$ cat config.mk
export PLATFORM = ihp-sg13g2
export DESIGN_NAME = gin_tile_streamer
export DESIGN_NICKNAME = d
export VERILOG_FILES = /design/src/rtl/gin_tile_streamer.sv
export SDC_FILE = /design/constraint.sdc
export NUM_CORES = 1
export LEC_CHECK = 0
export BUFFER_PORTS_ARGS = -buffer_cell sg13g2_buf_2
export CORE_MARGIN = 20
export CORE_UTILIZATION = 45
export CTS_CLUSTER_DIAMETER = 120
export CTS_CLUSTER_SIZE = 6
export DETAILED_ROUTE_END_ITERATION = 10
export GPL_TIMING_DRIVEN = 1
export PLACE_DENSITY = 0.75
export SLEW_MARGIN = 20
export SYNTH_ARGS = -nofsm -noshare
export SYNTH_HDL_FRONTEND = slang
export SYNTH_SLANG_ARGS = --single-unit
$ cat constraint.sdc
create_clock -name clk -period 3.6 [get_ports clk]
set_input_delay 0.36 -clock clk [delete_from_list [all_inputs] [get_ports clk]]
set_output_delay 0.36 -clock clk [all_outputs]
set_load 0.005 [all_outputs]
$ cat src/rtl/gin_tile_streamer.sv
// GLB-to-GIN tile streamer: walks rows x cols x len words, reads them from the GLB,
// and feeds the GIN master port from a credit-guarded FIFO carrying {data, tag_X, tag_Y}.
module gin_tile_streamer #(
  parameter int DATA_BITS  = 32,
  parameter int XID_BITS   = 5,
  parameter int YID_BITS   = 4,
  parameter int ADDR_BITS  = 16,
  parameter int LEN_BITS   = 8,
  parameter int FIFO_DEPTH = 4
) (
  input  logic                 clk,
  input  logic                 rst,
  input  logic                 start,
  input  logic [ADDR_BITS-1:0] base_addr,
  input  logic [YID_BITS-1:0]  rows,
  input  logic [XID_BITS-1:0]  cols,
  input  logic [LEN_BITS-1:0]  len,
  input  logic [YID_BITS-1:0]  y_base,
  input  logic [XID_BITS-1:0]  x_base,
  output logic                 busy,
  output logic                 done,
  output logic                 glb_rd_en,
  output logic [ADDR_BITS-1:0] glb_rd_addr,
  input  logic [DATA_BITS-1:0] glb_rd_data,
  output logic                 GIN_valid,
  input  logic                 GIN_ready,
  output logic [DATA_BITS-1:0] GIN_data,
  output logic [XID_BITS-1:0]  tag_X,
  output logic [YID_BITS-1:0]  tag_Y
);

  localparam int PTR_W = (FIFO_DEPTH > 1) ? $clog2(FIFO_DEPTH) : 1;
  localparam int CNT_W = $clog2(FIFO_DEPTH + 1);
  localparam int ENT_W = DATA_BITS + YID_BITS + XID_BITS;

  typedef enum logic [1:0] {IDLE, RUN, DRAIN, DONE} state_t;
  state_t state, state_nxt;

  logic [ADDR_BITS-1:0] addr_q;
  logic [YID_BITS-1:0]  rows_q, y_base_q, y_cnt, tag_y_p1;
  logic [XID_BITS-1:0]  cols_q, x_base_q, x_cnt, tag_x_p1;
  logic [LEN_BITS-1:0]  len_q, k_cnt;
  logic                 vld_p1;

  logic [ENT_W-1:0]     mem [FIFO_DEPTH];
  logic [PTR_W-1:0]     wr_ptr, rd_ptr;
  logic [CNT_W-1:0]     fifo_count;
  logic [CNT_W:0]       used;

  logic accept, zero_size, k_last, x_last, y_last, last_rd, credit_ok, push, pop;

  always_comb begin
    accept    = (state == IDLE) && start;
    zero_size = (rows == '0) || (cols == '0) || (len == '0);
    k_last    = (k_cnt == len_q - LEN_BITS'(1));
    x_last    = (x_cnt == cols_q - XID_BITS'(1));
    y_last    = (y_cnt == rows_q - YID_BITS'(1));
    last_rd   = k_last && x_last && y_last;
    // Credit uses registered occupancy only; a pop this cycle frees space next cycle.
    used      = {1'b0, fifo_count} + (CNT_W+1)'(vld_p1);
    credit_ok = used < (CNT_W+1)'(FIFO_DEPTH);
    push      = vld_p1;
    pop       = GIN_valid && GIN_ready;
  end

  always_ff @(posedge clk) begin
    if (!rst) state <= IDLE;
    else      state <= state_nxt;
  end

  always_comb begin
    state_nxt = state;
    case (state)
      // An empty tile still spends one busy cycle in DRAIN so done lands at t+2.
      IDLE:    if (start) state_nxt = zero_size ? DRAIN : RUN;
      RUN:     if (glb_rd_en && last_rd) state_nxt = DRAIN;
      DRAIN:   if ((fifo_count == '0) && !vld_p1) state_nxt = DONE;
      DONE:    state_nxt = IDLE;
      default: state_nxt = IDLE;
    endcase
  end

  always_comb begin
    busy      = (state == RUN) || (state == DRAIN);
    done      = (state == DONE);
    glb_rd_en = (state == RUN) && credit_ok;
  end

  // Stage p0: tile walk counters and address generation
  always_ff @(posedge clk) begin
    if (!rst) begin
      k_cnt <= '0;
      x_cnt <= '0;
      y_cnt <= '0;
    end else if (accept) begin
      k_cnt <= '0;
      x_cnt <= '0;
      y_cnt <= '0;
    end else if (glb_rd_en) begin
      if (!k_last) begin
        k_cnt <= k_cnt + LEN_BITS'(1);
      end else begin
        k_cnt <= '0;
        if (!x_last) begin
          x_cnt <= x_cnt + XID_BITS'(1);
        end else begin
          x_cnt <= '0;
          y_cnt <= y_cnt + YID_BITS'(1);
        end
      end
    end
  end

  always_ff @(posedge clk) begin
    if (accept) begin
      addr_q   <= base_addr;
      rows_q   <= rows;
      cols_q   <= cols;
      len_q    <= len;
      y_base_q <= y_base;
      x_base_q <= x_base;
    end else if (glb_rd_en) begin
      addr_q <= addr_q + ADDR_BITS'(1);
    end
  end

  assign glb_rd_addr = addr_q;

  // Stage p1: tags ride alongside the GLB read latency
  always_ff @(posedge clk) begin
    if (!rst) vld_p1 <= 1'b0;
    else      vld_p1 <= glb_rd_en;
  end

  always_ff @(posedge clk) begin
    tag_y_p1 <= y_base_q + y_cnt;
    tag_x_p1 <= x_base_q + x_cnt;
  end

  // Stage p2: FIFO push of returning read data, pop toward GIN
  always_ff @(posedge clk) begin
    if (push) mem[wr_ptr] <= {glb_rd_data, tag_y_p1, tag_x_p1};
  end

  always_ff @(posedge clk) begin
    if (!rst) begin
      wr_ptr     <= '0;
      rd_ptr     <= '0;
      fifo_count <= '0;
    end else begin
      if (push) wr_ptr <= (wr_ptr == PTR_W'(FIFO_DEPTH - 1)) ? '0 : wr_ptr + PTR_W'(1);
      if (pop)  rd_ptr <= (rd_ptr == PTR_W'(FIFO_DEPTH - 1)) ? '0 : rd_ptr + PTR_W'(1);
      case ({push, pop})
        2'b10:   fifo_count <= fifo_count + CNT_W'(1);
        2'b01:   fifo_count <= fifo_count - CNT_W'(1);
        default: fifo_count <= fifo_count;
      endcase
    end
  end

  assign GIN_valid = (fifo_count != '0);

  always_comb begin
    {GIN_data, tag_Y, tag_X} = GIN_valid ? mem[rd_ptr] : '0;
  end

endmodule

$ cat ihp-sg13g2_excerpts/config.mk
# Some lines of ihp-sg13g2/config.mk
# The design's config.mk overrides what is set with ?=.
export DONT_USE_CELLS += \
sg13g2_lgcp_1 \
sg13g2_sighold \
sg13g2_slgcp_1 \
sg13g2_dfrbp_2
export IO_PLACER_V ?= Metal2
export IO_PLACER_H ?= Metal3
export CORE_MARGIN ?= 17.5
export PLACE_DENSITY ?= 0.65
export MIN_ROUTING_LAYER    ?= Metal2
export MAX_ROUTING_LAYER    ?= Metal5
$ cat ihp-sg13g2_excerpts/tech.lef
# Some lines of ihp-sg13g2/lef/sg13g2_tech.lef
LAYER Metal2
  TYPE ROUTING ;
  DIRECTION VERTICAL ;
  PITCH 0.48 ;
  WIDTH 0.20 ;
END Metal2
LAYER Metal3
  TYPE ROUTING ;
  DIRECTION HORIZONTAL ;
  PITCH 0.42 ;
  WIDTH 0.20 ;
END Metal3
LAYER Metal4
  TYPE ROUTING ;
  DIRECTION VERTICAL ;
  PITCH 0.48 ;
  WIDTH 0.20 ;
END Metal4
LAYER Metal5
  TYPE ROUTING ;
  DIRECTION HORIZONTAL ;
  PITCH 0.42 ;
  WIDTH 0.20 ;
END Metal5
# Some lines of ihp-sg13g2/lef/sg13g2_stdcell.lef
SITE CoreSite
  CLASS CORE ;
  SIZE 0.48 BY 3.78 ;
END CoreSite
$ cat ihp-sg13g2_excerpts/setRC.tcl
# Some lines of ihp-sg13g2/setRC.tcl
# Resistance in kohm and capacitance in pF, per um of wire. Final timing uses extracted values instead.
set_layer_rc -layer Metal2 -resistance 2.53519E-03 -capacitance 1.69121E-04
set_layer_rc -layer Metal3 -resistance 1.54329E-03 -capacitance 1.82832E-04
set_layer_rc -layer Metal4 -resistance 6.31424E-04 -capacitance 1.66454E-04
set_layer_rc -layer Metal5 -resistance 6.84051E-04 -capacitance 8.57431E-05
set_wire_rc -signal -resistance 2.07259E-03 -capacitance 1.73072E-04
set_wire_rc -clock -resistance 2.48603E-03 -capacitance 1.44812E-04
$ cat ihp-sg13g2_excerpts/cells.lib
/* Parts of the Liberty data used for synthesis and timing (excerpt, values as in the source).
   Cells: for some kinds of gate, the type with the most instances after synthesis of the first run.
   Some cells of the worst setup path after synthesis of the first run are included. Delay tables
   are given for some arcs of that path, cut to the rows and columns near its slews and loads. Of an
   arc's conditions, only those that set its delay on the path are kept. Everything else is left
   out. */
/* ihp-sg13g2/lib/sg13g2_stdcell_typ_1p20V_25C.lib */
library (sg13g2_stdcell_typ_1p20V_25C) {
  delay_model : table_lookup;
  capacitive_load_unit (1,pf);
  leakage_power_unit : "1pW";
  time_unit : "1ns";
  voltage_unit : "1V";
  nom_temperature : 25;
  nom_voltage : 1.2;
  operating_conditions (sg13g2_stdcell_typ_1p20V_25C) {
    process : 1;
    temperature : 25;
    voltage : 1.2;
  }
  lu_table_template (TIMING_DELAY_7x7ds1) {
    variable_1 : input_net_transition;
    variable_2 : total_output_net_capacitance;
  }
  cell (sg13g2_buf_1) {
    area : 7.2576;
    cell_leakage_power : 110.317;
    pin (X) {
      direction : "output";
      function : "A";
      timing () {
        related_pin : "A";
        timing_sense : positive_unate;
        timing_type : combinational;
        cell_rise (TIMING_DELAY_7x7ds1) {
          index_1 ("0.0186, 0.0966");
          index_2 ("0.001, 0.0234, 0.039, 0.0648, 0.108, 0.18");
          values ( \
            "0.0497009, 0.115315, 0.158891, 0.230819, 0.350969, 0.551218", \
            "0.0829743, 0.149228, 0.192875, 0.26469, 0.385024, 0.585176" \
          );
        }
      }
    }
    pin (A) {
      direction : "input";
      capacitance : 0.00226339;
    }
  }
  cell (sg13g2_dfrbpq_1) {
    area : 48.9888;
    cell_leakage_power : 510.516;
    pin (Q) {
      direction : "output";
      function : "IQ";
      timing () {
        related_pin : "CLK";
        timing_sense : non_unate;
        timing_type : rising_edge;
        cell_rise (TIMING_DELAY_7x7ds1) {
          index_1 ("0.0186, 0.0966");
          index_2 ("0.001, 0.0234");
          values ( \
            "0.156312, 0.221556", \
            "0.193883, 0.259702" \
          );
        }
      }
    }
    pin (CLK) {
      direction : "input";
      capacitance : 0.00276968;
    }
    pin (D) {
      direction : "input";
      capacitance : 0.00141962;
    }
    pin (RESET_B) {
      direction : "input";
      capacitance : 0.00508666;
    }
    ff (IQ,IQN) {
      clear : "RESET_B'";
      clocked_on : "CLK";
      next_state : "D";
    }
  }
  cell (sg13g2_mux2_1) {
    area : 18.144;
    cell_leakage_power : 246.339;
    pin (X) {
      direction : "output";
      function : "(!S*A0)+(S*A1)";
    }
    pin (A0) {
      direction : "input";
      capacitance : 0.00278055;
    }
    pin (A1) {
      direction : "input";
      capacitance : 0.00288461;
    }
    pin (S) {
      direction : "input";
      capacitance : 0.00505031;
    }
  }
  cell (sg13g2_mux4_1) {
    area : 38.1024;
    pin (X) {
      direction : "output";
      function : "(A0*(!S0*!S1))+(A1*(S0*!S1))+(A2*(!S0*S1))+(A3*(S0*S1))";
      timing () {
        related_pin : "S0";
        timing_sense : negative_unate;
        timing_type : combinational;
        when : "(A2 * !A3 * S1)";
        cell_fall (TIMING_DELAY_7x7ds1) {
          index_1 ("0.3294, 0.6408");
          index_2 ("0.001, 0.0234, 0.039");
          values ( \
            "0.296848, 0.377372, 0.417106", \
            "0.352369, 0.433161, 0.472763" \
          );
        }
      }
    }
    pin (A0) {
      direction : "input";
      capacitance : 0.0027824;
    }
    pin (A1) {
      direction : "input";
      capacitance : 0.00275974;
    }
    pin (A2) {
      direction : "input";
      capacitance : 0.00278105;
    }
    pin (A3) {
      direction : "input";
      capacitance : 0.00284281;
    }
    pin (S0) {
      direction : "input";
      capacitance : 0.00824878;
    }
    pin (S1) {
      direction : "input";
      capacitance : 0.00501805;
    }
  }
  cell (sg13g2_nor2b_1) {
    area : 9.072;
    pin (Y) {
      direction : "output";
      function : "!(A+!B_N)";
      timing () {
        related_pin : "B_N";
        timing_sense : positive_unate;
        timing_type : combinational;
        cell_fall (TIMING_DELAY_7x7ds1) {
          index_1 ("0.0186, 0.0966");
          index_2 ("0.001, 0.0234");
          values ( \
            "0.0589287, 0.112919", \
            "0.0923238, 0.147495" \
          );
        }
      }
    }
    pin (A) {
      direction : "input";
      capacitance : 0.00292348;
    }
    pin (B_N) {
      direction : "input";
      capacitance : 0.00226593;
    }
  }
}
# Yosys cells after proc, flatten, opt, wreduce, memory -nomap -nowiden
# Memory sizes are Yosys's and may differ from the RTL's. A register that Yosys moved wholly into a read port is not among the register bits.
# Index checks and enable logic that the tools add are counted.
totals:
  register_bits: 78
  ram_bits: 164
  n_memories: 1
memory_table:
  columns: ["name", "words", "word_bits", "read_ports", "rd_clocked_by_memory_dff", "wr", "line", "text"]
  rows:
  - ["mem", 4, 41, 1, 1, 1, "45", "logic [ENT_W-1:0] mem [FIFO_DEPTH];"]
classes:
  add_sub_neg: 14
  order_cmp: 1
  n_eq_ne: 13
  n_mux: 17
  bitwise: 1
  reduce_logical: 23
op_table:
  columns: ["operator", "n"]
  rows:
  - ["$mux 41", 1]
  - ["$mux 16", 2]
  - ["$add 16x1->16 const B", 1]
  - ["$mux 2", 8]
  - ["$eq 2x2->1 const B", 5]
  - ["$add 8x1->8 const B", 1]
  - ["$eq 8x8->1", 1]
  - ["$logic_not 8->1", 1]
  - ["$mux 8", 1]
  - ["$pmux 2 s4", 1]
  - ["$sub 8x1->8 const B", 1]
  - ["$logic_and 1x1->1", 7]
  - ["$ne 2x2->1 const B", 3]
  - ["$pmux 3 s2", 1]
  - ["$reduce_and 3->1", 2]
  - ["$add 5x1->5 const B", 1]
  - ["$add 5x5->5", 1]
  - ["$eq 5x5->1", 1]
  - ["$logic_not 5->1", 1]
  - ["$mux 5", 1]
  - ["$sub 5x1->5 const B", 1]
  - ["$add 2x1->2 const B", 2]
  - ["$add 3x1->4", 1]
  - ["$add 4x1->4 const B", 1]
  - ["other kinds (18)", 23]

# Depth between registers and ports, before layout
# Gate-level depths: netlist of the first run.
logic_depth:
  depth_word: 7
  mapped_depth: 9

# Worst setup path after synthesis of the first run
# OpenSTA, ideal clock, no wires.
synth_path:
  path_kind: "register to output"
  from: "register with a tool-made name"
  to: "output port GIN_data[0]"
  arrival_ns: 1.003
  required_ns: 3.240
  setup_slack_ns: 2.237
  stages_incl_launch_ff: 5
  path_cell_list: "dfrbpq_1 > buf_1 > buf_1 > mux4_1 > nor2b_1"
synth_rtl:
  columns: ["item", "line", "text"]
  rows:
  - ["end, declared", "27", "output logic [DATA_BITS-1:0] GIN_data,"]

# Cells and area after synthesis of the first run, for the excerpt's cell types
synth_cells_by_type:
  columns: ["lib_cell", "n", "total_area_um2"]
  rows:
  - ["dfrbpq_1", 244, 11953.3]
  - ["mux2_1", 194, 3519.9]
  - ["buf_1", 52, 377.4]
  - ["nor2b_1", 49, 444.5]
  - ["mux4_1", 41, 1562.2]
  - ["types not in the excerpt (35)", 316, 3392.7]
  - ["all cells", 896, 21250.0]

# Cell delays on the worst setup path before layout of the first run
# OpenSTA, ideal clock, no wires.
synth_path_start:
  path_kind: "register to output"
  launch_clock_arrival_ns: 0.0000
synth_arcs:
  columns: ["lib_cell", "arc", "edges", "in_slew_ns", "fanout", "output_load_pF", "cell_delay_ns", "t_out_ns"]
  rows:
  - ["dfrbpq_1", "CLK to Q", "rise to rise", 0.0000, 1, 0.0023, 0.1511, 0.1511]
  - ["buf_1", "A to X", "rise to rise", 0.0221, 5, 0.0190, 0.1040, 0.2551]
  - ["buf_1", "A to X", "rise to rise", 0.0862, 10, 0.0983, 0.3535, 0.6086]
  - ["mux4_1", "S0 to X", "rise to fall", 0.4060, 1, 0.0022, 0.3150, 0.9235]
  - ["nor2b_1", "B_N to Y", "fall to fall", 0.0443, 1, 0.0050, 0.0796, 1.0032]
synth_capture:
  arrival_ns: 1.0032
  required_ns: 3.2400
  setup_slack_ns: 2.2368

==> flow_results.xml, run 1 <==
<?xml version="1.0" encoding="UTF-8"?>
<metrics>
  <group name="min_path">
    <metric name="hold-path-endpoint" unit="">glb_rd_addr[5]</metric>
    <metric name="worst_hold_path_type" unit="">primary input to flop</metric>
    <metric name="worst_hold_path.num_cells" unit="">3</metric>
    <metric name="worst_hold_launch" unit="">base_addr[5]</metric>
  </group>
  <group name="floorplanning">
    <metric name="die_w" unit="um">257.3</metric>
    <metric name="fp.coreArea" unit="mm^2">0.04593</metric>
    <metric name="initial_utilization" unit="%">46.27</metric>
    <metric name="std_cell_rows" unit="">56</metric>
    <metric name="well_tap_count" unit="">0</metric>
    <metric name="floorplan.io_pins" unit="">139</metric>
    <metric name="die-area" unit="mm^2">0.06621</metric>
    <metric name="chipHeight" unit="um">257.3</metric>
  </group>
  <group name="critical_path">
    <metric name="reg2regPathDepth" unit="">6</metric>
    <metric name="crit_path_top_delay_cell" unit="">sg13g2_buf_1</metric>
    <metric name="worstSetupStartpointType" unit="">flop</metric>
    <metric name="regToRegEndpoint" unit="">mem[0][6]</metric>
    <metric name="cp_data_arrival_time" unit="ns">1.79</metric>
    <metric name="timing.rr.start" unit="">push</metric>
    <metric name="cp_cell_sequence" unit="">buf_1 -&gt; buf_1 -&gt; mux4_1 -&gt; nor2b_1 -&gt; buf_2</metric>
    <metric name="crit_path_end_kind" unit="">output pin</metric>
    <metric name="critPathMaxStageDelay" unit="ns">0.39</metric>
    <metric name="worst-setup-path-type" unit="">flop to output pin</metric>
    <metric name="crit_top_cell" unit="">sg13g2_buf_1</metric>
    <metric name="timing.critical_path.required" unit="ns">3.24</metric>
    <metric name="reg2reg_setup_slack" unit="ns">1.60</metric>
    <metric name="worst-path-max-fanout" unit="">8</metric>
  </group>
  <group name="sta">
    <metric name="min_period" unit="ns">2.154</metric>
    <metric name="final.hold.worst_slack" unit="ns">0.2010</metric>
    <metric name="final_setup_violations" unit="">0</metric>
    <metric name="finalSetupTns" unit="ns">0</metric>
    <metric name="slew-limit-headroom" unit="%">68.26</metric>
    <metric name="finClkSkew" unit="ns">0.008640</metric>
    <metric name="worst_slew_pin_slew" unit="ns">0.7958</metric>
    <metric name="layout_worst_path_cycle_share" unit="%">59.82</metric>
    <metric name="clock.fmax" unit="MHz">464.3</metric>
    <metric name="final_number_of_hold_violating_endpoints" unit="">0</metric>
    <metric name="fanout_violations" unit="">0</metric>
    <metric name="rsz0062_at_grt" unit="">no</metric>
    <metric name="report.final.slew_viol_count" unit="">0</metric>
  </group>
  <group name="clocking">
    <metric name="cts.reportedPaths.clkPinSlew" unit="ns">0.02</metric>
    <metric name="cts_tree" unit="">done</metric>
    <metric name="max-clock-path-buffers" unit="">3</metric>
    <metric name="worstSkewPairLatency" unit="ns">0.32</metric>
    <metric name="hold_buffers" unit="">0</metric>
    <metric name="clock_tree.root_cell" unit="">sg13g2_buf_8</metric>
    <metric name="htree_num_levels" unit="">3</metric>
    <metric name="cts-buffers-inserted" unit="">50</metric>
    <metric name="cts.sink_count" unit="">244</metric>
    <metric name="post-cts-setup-buffers" unit="">0</metric>
    <metric name="cts_repair_resize_count" unit="">0</metric>
  </group>
  <group name="place">
    <metric name="numPortBuffers" unit="">138</metric>
    <metric name="dp.final_hpwl" unit="um">27090</metric>
    <metric name="gp_routability_congestion" unit="">0.5442</metric>
  </group>
  <group name="synth">
    <metric name="synth-seq-area-share" unit="%">56.25</metric>
    <metric name="netlist-cell-type-count" unit="">40</metric>
    <metric name="synth-seq-cells" unit="">244</metric>
    <metric name="cell_count_after_synthesis" unit="">896</metric>
    <metric name="compound_gate_fraction_of_synth_area" unit="%">2.800</metric>
    <metric name="ys.warnings.count" unit="">1</metric>
    <metric name="post_synth_instance_area" unit="mm^2">0.02125</metric>
    <metric name="synth-main-ff-cell" unit="">sg13g2_dfrbpq_1</metric>
    <metric name="synth.area.mux_share" unit="%">23.92</metric>
    <metric name="largest_family_of_logic_cells_by_synthesized_area" unit="">multiplexers</metric>
    <metric name="synthSimpleGateAreaFrac" unit="%">9.238</metric>
    <metric name="post_synthesis_xor_xnor_area_fraction" unit="%">4.030</metric>
    <metric name="post_synthesis_mean_instance_area" unit="um^2">23.72</metric>
  </group>
  <group name="detailed_routing">
    <metric name="route.detailed.drc" unit="">0</metric>
    <metric name="detail_route.wirelength.metal2" unit="um">19050</metric>
    <metric name="routed-wl-metal3" unit="um">16300</metric>
    <metric name="wl_metal4" unit="um">219</metric>
    <metric name="detailroute.via_count" unit="">7283</metric>
    <metric name="number_of_antenna_violating_nets_in_the_routed_design" unit="">0</metric>
    <metric name="firstDrtPassIters" unit="">6</metric>
    <metric name="route.detailed.vias_per_inst" unit="">5.484</metric>
    <metric name="finalWirelength" unit="um">35570</metric>
    <metric name="wl_per_cell" unit="um">26.78</metric>
    <metric name="dr.first_iter.drc_count" unit="">270</metric>
  </group>
  <group name="final_layout">
    <metric name="mostFrequentLayoutCells" unit="">sg13g2_dfrbpq_1, sg13g2_tiehi, sg13g2_mux2_1</metric>
    <metric name="area_delta_synth_final" unit="%">24.26</metric>
    <metric name="drive_above_1_share" unit="%">15.66</metric>
    <metric name="layout.nets" unit="">1400</metric>
    <metric name="inserted_diodes" unit="">0</metric>
  </group>
  <group name="global_route">
    <metric name="number_of_antenna_violations_at_the_first_check_in_global_routing" unit="">0</metric>
    <metric name="via_count_of_the_first_global_routing_pass" unit="">8114</metric>
    <metric name="global_route.overflow_total" unit="">0</metric>
    <metric name="maximum_number_of_pins_on_one_net_before_global_route_repair" unit="">9</metric>
    <metric name="first_pass_grt_wire_length" unit="um">55850</metric>
    <metric name="gr-usage-all-layers" unit="%">7.164</metric>
  </group>
  <group name="pwr">
    <metric name="power-per-cell-area" unit="mW/mm^2">396.6</metric>
    <metric name="total_leakage_power" unit="nW">1409</metric>
    <metric name="irDropWorstVdd" unit="uV">3749</metric>
  </group>
  <group name="outcome">
    <metric name="outcome" unit="">finished clean</metric>
  </group>
  <group name="flow_run">
    <metric name="drv.max_cap_violation_count" unit="">0</metric>
  </group>
</metrics>
sequential cells by signal, indices dropped and copies added, names as in the netlist, named ones only:
| name | cells |
|---|---|
| cols_q | 5 |
| fifo_count | 3 |
| glb_rd_addr | 16 |
| k_cnt | 8 |
| len_q | 8 |
| mem | 164 |
| push | 1 |
| rd_ptr | 2 |
| rows_q | 4 |
| state | 2 |
| tag_x_p1 | 5 |
| tag_y_p1 | 4 |
| wr_ptr | 2 |
| x_base_q | 5 |
| x_cnt | 5 |
| y_base_q | 4 |
| y_cnt | 4 |
final cells by class:
class / count / area (um^2)
Clock buffer: 57 / 2390
Clock inverter: 1 / 7.258
Multi-Input combinational cell: 567 / 8497
Timing Repair Buffer: 201 / 1709
Sequential cell: 244 / 11950
Inverter: 14 / 78.02
Fill cell: 2315 / 19520
Tie cell: 244 / 1771
synthesized netlist by cell type (2+ instances only):
master           instances  area share [%]
sg13g2_dfrbpq_1        244              56
sg13g2_nand3_1          11            0.47
sg13g2_nand2_1          38             1.3
sg13g2_and3_1            7            0.42
sg13g2_mux4_1           41             7.4
sg13g2_a221oi_1          3            0.20
sg13g2_buf_2             5            0.21
sg13g2_nor4_1            8            0.41
sg13g2_a21oi_1          10            0.43
sg13g2_and2_1           13            0.55
sg13g2_buf_4             4            0.27
sg13g2_nor2b_1          49             2.1
sg13g2_xor2_1           29             2.0
sg13g2_xnor2_1          30             2.0
sg13g2_buf_8             8            0.89
sg13g2_and4_2            2            0.15
sg13g2_nor3_1           20            0.85
sg13g2_nor2_2            2            0.10
sg13g2_buf_1            52             1.8
sg13g2_a21o_1            5            0.30
sg13g2_nor2_1           31             1.1
sg13g2_or2_1             5            0.21
sg13g2_o21ai_1          35             1.5
sg13g2_inv_1            13            0.33
sg13g2_nor3_2            2            0.15
sg13g2_a22oi_1           6            0.31
sg13g2_nand4_1          13            0.67
sg13g2_or4_1             3            0.20
sg13g2_and4_1            3            0.20
sg13g2_mux2_1          194              17
cells by family (layout without fill, tap and decap cells):
kind of cell / Yosys count / after routing
flops: 244 / 244
mux: 235 / 235
simple gates: 213 / 213
buf+inv: 84 / 273
compound gates: 60 / 60
xor+xnor: 59 / 59
other cells: 1 / 244
layer usage:
metal | track usage, % | part of all wire [%]
Metal5 | 0 | 0
Metal4 | 0 | 0.62
Metal2 | 17.30 | 54
Metal3 | 11.90 | 46
where the power goes:
part	internal (mW)	switching, mW	total (mW)
Sequential	5.02	0.450	5.47
Clock	2.11	0.910	3.02
Combinational	1.25	0.741	1.99
metrics by stage:
step           std cells  utilization, %  area [um^2]  setup WS (ns)  total power [mW]
4_1_cts             1328           57.49        26410          1.418             10.55
6_report            1328           57.49        26410          1.446             10.47
2_1_floorplan       1139               -        23010          2.237             6.911
5_1_grt             1328           57.49        26410          1.318             10.91
3_3_place_gp        1270           52.28        24010          1.578             7.433
3_5_place_dp        1270           52.28        24010          1.504             7.508
how the worst max path moves through the flow:
stage / slack, ns / endpoint / depth (start not counted) / start
final: 1.45 / GIN_data[22] / 5 / flop
after global routing: 1.32 / GIN_data[22] / 5 / flop
after CTS: 1.42 / GIN_data[22] / 5 / flop
after detailed placement: 1.50 / mem[0][6] / 6 / push
after global placement: 1.58 / mem[0][0] / 6 / push
after floorplan: 2.24 / GIN_data[0] / 4 / flop
worst max-delay path: cells and delay by family (launching register included):
kind	cells	cell delay, ns
buffers and inverters	3	0.73
AND/OR/NAND/NOR	1	0.09
flip-flops	1	0.32
multiplexers	1	0.34
Note: power is estimated with default switching activity, not from simulation.
==> run 2, diff against run 1 <==
Clock period 3.6 ns to 2 ns, I/O delays scaled along.
==> run 2 against run 1 <==
  * First-iteration DRC count down 5.6%
  * Global-route usage about the same
  * Setup slack worse by 1.1 ns
  * Final cell count up 0.53%
  * Sequential power is 80% higher
  * Critical path depth unchanged
  * Sequential share of layout area is 0.19 points lower
  * Combinational power rose by 82%
  * Register-to-register slack lost 1.2 ns
  * Critical path type unchanged
  * Critical endpoint is now GIN_data[26]
==> flow_results.xml, run 2 (synthesis gave the netlist of run 1 again) <==
<?xml version="1.0" encoding="UTF-8"?>
<metrics>
  <group name="critical_path">
    <metric name="worstSetupStartpointType" unit="">flop</metric>
    <metric name="timing.critical_path.required" unit="ns">1.80</metric>
    <metric name="crit_path_end_kind" unit="">output pin</metric>
    <metric name="crit_path_top_delay_cell" unit="">sg13g2_dfrbpq_1</metric>
    <metric name="cp_data_arrival_time" unit="ns">1.50</metric>
    <metric name="worst-path-max-fanout" unit="">8</metric>
    <metric name="crit_top_cell" unit="">sg13g2_buf_2</metric>
    <metric name="critPathMaxStageDelay" unit="ns">0.34</metric>
    <metric name="worst-setup-path-type" unit="">flop to output pin</metric>
    <metric name="cp_cell_sequence" unit="">buf_2 -&gt; buf_8 -&gt; mux4_1 -&gt; nor2b_1 -&gt; buf_2</metric>
  </group>
  <group name="place">
    <metric name="dpl_worst_slack" unit="ns">0.4218</metric>
    <metric name="place_area" unit="mm^2">0.02412</metric>
    <metric name="numPortBuffers" unit="">138</metric>
    <metric name="gp_routability_congestion" unit="">0.5446</metric>
    <metric name="dp.final_hpwl" unit="um">26990</metric>
    <metric name="place.detailed.instances" unit="">1277</metric>
  </group>
  <group name="detailed_routing">
    <metric name="wl_metal4" unit="um">200</metric>
    <metric name="wl_per_cell" unit="um">26.77</metric>
    <metric name="detail_route.wirelength.metal2" unit="um">18880</metric>
    <metric name="route.detailed.drc" unit="">0</metric>
    <metric name="detailroute.via_count" unit="">7315</metric>
    <metric name="firstDrtPassIters" unit="">4</metric>
    <metric name="finalWirelength" unit="um">35740</metric>
    <metric name="number_of_antenna_violating_nets_in_the_routed_design" unit="">0</metric>
    <metric name="dr.first_iter.drc_count" unit="">255</metric>
    <metric name="route.detailed.vias_per_inst" unit="">5.479</metric>
    <metric name="routed-wl-metal3" unit="um">16660</metric>
  </group>
  <group name="floorplanning">
    <metric name="well_tap_count" unit="">0</metric>
    <metric name="floorplan.io_pins" unit="">139</metric>
    <metric name="chipHeight" unit="um">257.3</metric>
    <metric name="initial_utilization" unit="%">46.27</metric>
    <metric name="std_cell_rows" unit="">56</metric>
    <metric name="die-area" unit="mm^2">0.06621</metric>
    <metric name="die_w" unit="um">257.3</metric>
    <metric name="fp.coreArea" unit="mm^2">0.04593</metric>
  </group>
  <group name="clocking">
    <metric name="hold_buffers" unit="">0</metric>
    <metric name="cts_tree" unit="">done</metric>
    <metric name="clock_tree.root_cell" unit="">sg13g2_buf_8</metric>
    <metric name="cts.sink_count" unit="">244</metric>
    <metric name="cts.reportedPaths.clkPinSlew" unit="ns">0.02</metric>
    <metric name="htree_num_levels" unit="">3</metric>
    <metric name="worstSkewPairLatency" unit="ns">0.32</metric>
    <metric name="cts_repair_resize_count" unit="">0</metric>
    <metric name="post-cts-setup-buffers" unit="">0</metric>
    <metric name="max-clock-path-buffers" unit="">3</metric>
    <metric name="cts-buffers-inserted" unit="">50</metric>
  </group>
  <group name="final_layout">
    <metric name="largest_reg_flops" unit="">164</metric>
    <metric name="design_area" unit="mm^2">0.02652</metric>
    <metric name="instances_no_fill" unit="">1335</metric>
    <metric name="drive_above_1_share" unit="%">16.48</metric>
    <metric name="largest-register" unit="">mem</metric>
    <metric name="mostFrequentLayoutCells" unit="">sg13g2_dfrbpq_1, sg13g2_tiehi, sg13g2_mux2_1</metric>
    <metric name="layout.nets" unit="">1407</metric>
    <metric name="inserted_diodes" unit="">0</metric>
    <metric name="area_delta_synth_final" unit="%">24.79</metric>
    <metric name="post-route-util" unit="%">57.74</metric>
  </group>
  <group name="pwr">
    <metric name="power_internal" unit="mW">15.08</metric>
    <metric name="power-per-cell-area" unit="mW/mm^2">711.1</metric>
    <metric name="power_switching" unit="mW">3.771</metric>
    <metric name="power.share.sequential" unit="%">52.1</metric>
    <metric name="sw_frac_of_total" unit="%">20.00</metric>
    <metric name="power.total" unit="mW">18.86</metric>
    <metric name="combPwrFrac" unit="%">19.2</metric>
    <metric name="total_leakage_power" unit="nW">1417</metric>
    <metric name="power.clock.fraction" unit="%">28.7</metric>
    <metric name="irDropWorstVdd" unit="uV">7795</metric>
  </group>
  <group name="outcome">
    <metric name="outcome" unit="">finished clean</metric>
  </group>
  <group name="sta">
    <metric name="worst_slew_pin_slew" unit="ns">0.6014</metric>
    <metric name="final.hold.worst_slack" unit="ns">0.04989</metric>
    <metric name="final_critical_path_setup_slack" unit="ns">0.3001</metric>
    <metric name="slew-limit-headroom" unit="%">76.02</metric>
    <metric name="report.final.slew_viol_count" unit="">0</metric>
    <metric name="final_setup_violations" unit="">0</metric>
    <metric name="finClkSkew" unit="ns">0.008735</metric>
    <metric name="rsz0062_at_grt" unit="">no</metric>
    <metric name="clock.fmax" unit="MHz">588.3</metric>
    <metric name="layout_worst_path_cycle_share" unit="%">84.99</metric>
    <metric name="min_period" unit="ns">1.700</metric>
    <metric name="final_number_of_hold_violating_endpoints" unit="">0</metric>
    <metric name="finalSetupTns" unit="ns">0</metric>
    <metric name="fanout_violations" unit="">0</metric>
  </group>
  <group name="flow_run">
    <metric name="drv.max_cap_violation_count" unit="">0</metric>
  </group>
  <group name="global_route">
    <metric name="global_route.overflow_total" unit="">0</metric>
    <metric name="first_pass_grt_wire_length" unit="um">55670</metric>
    <metric name="maximum_number_of_pins_on_one_net_before_global_route_repair" unit="">9</metric>
    <metric name="number_of_antenna_violations_at_the_first_check_in_global_routing" unit="">0</metric>
    <metric name="via_count_of_the_first_global_routing_pass" unit="">8085</metric>
    <metric name="gr-usage-all-layers" unit="%">7.149</metric>
  </group>
  <group name="min_path">
    <metric name="worst_hold_path_type" unit="">primary input to flop</metric>
  </group>
</metrics>
[run 2: changes by cell type in the layout (fill, tap and decap cells not counted)]
cell / before / now
sg13g2_buf_4: 0 / 2
sg13g2_buf_1: 63 / 58
sg13g2_buf_2: 138 / 146
sg13g2_buf_8: 9 / 11
[run 2: critical path: cells and delay by family (launching register included)]
family,cells,cell delay (ns)
muxes,1,0.22
and+or+nand+nor,1,0.09
buffers and inverters,3,0.54
DFF,1,0.34
[run 2: path summary, 6_finish.rpt]
| kind | start | to | depth (start not counted) | slack [ns] |
|---|---|---|---|---|
| max | flop | GIN_data[26] | 5 | 0.30 |
| min | base_addr[9] | glb_rd_addr[9] | 3 | 0.05 |
| max reg2reg | state[0] | glb_rd_addr[15] | 6 | 0.40 |
| min reg2reg | x_base_q[0] | tag_x_p1[0] | 1 | 0.31 |
[run 2: final cells by class]
| cell class | instances | area [um^2] |
|---|---|---|
| Multi-Input combinational cell | 567 | 8497 |
| Inverter | 14 | 78.02 |
| Timing Repair Buffer | 208 | 1822 |
| Clock inverter | 1 | 7.258 |
| Clock buffer | 57 | 2390 |
| Tie cell | 244 | 1771 |
| Fill cell | 2241 | 19410 |
| Sequential cell | 244 | 11950 |
[run 2: layer usage]
layer | up-vias | GRT usage, % | share of wire [%]
Metal1 | 4047 | - | -
Metal2 | 3224 | 17.03 | 53
Metal3 | 44 | 12.06 | 47
Metal5 | - | 0 | 0
Metal4 | 0 | 0 | 0.56
[run 2: power groups by stage]
stage          sequential, mW  combinational (mW)  clock (mW)
2_1_floorplan            9.58                2.86           0
3_3_place_gp             9.84                3.58           0
3_5_place_dp             9.89                3.63           0
4_1_cts                  9.85                3.67        5.47
5_1_grt                  9.99                3.96        5.65
6_report                 9.82                3.62        5.41
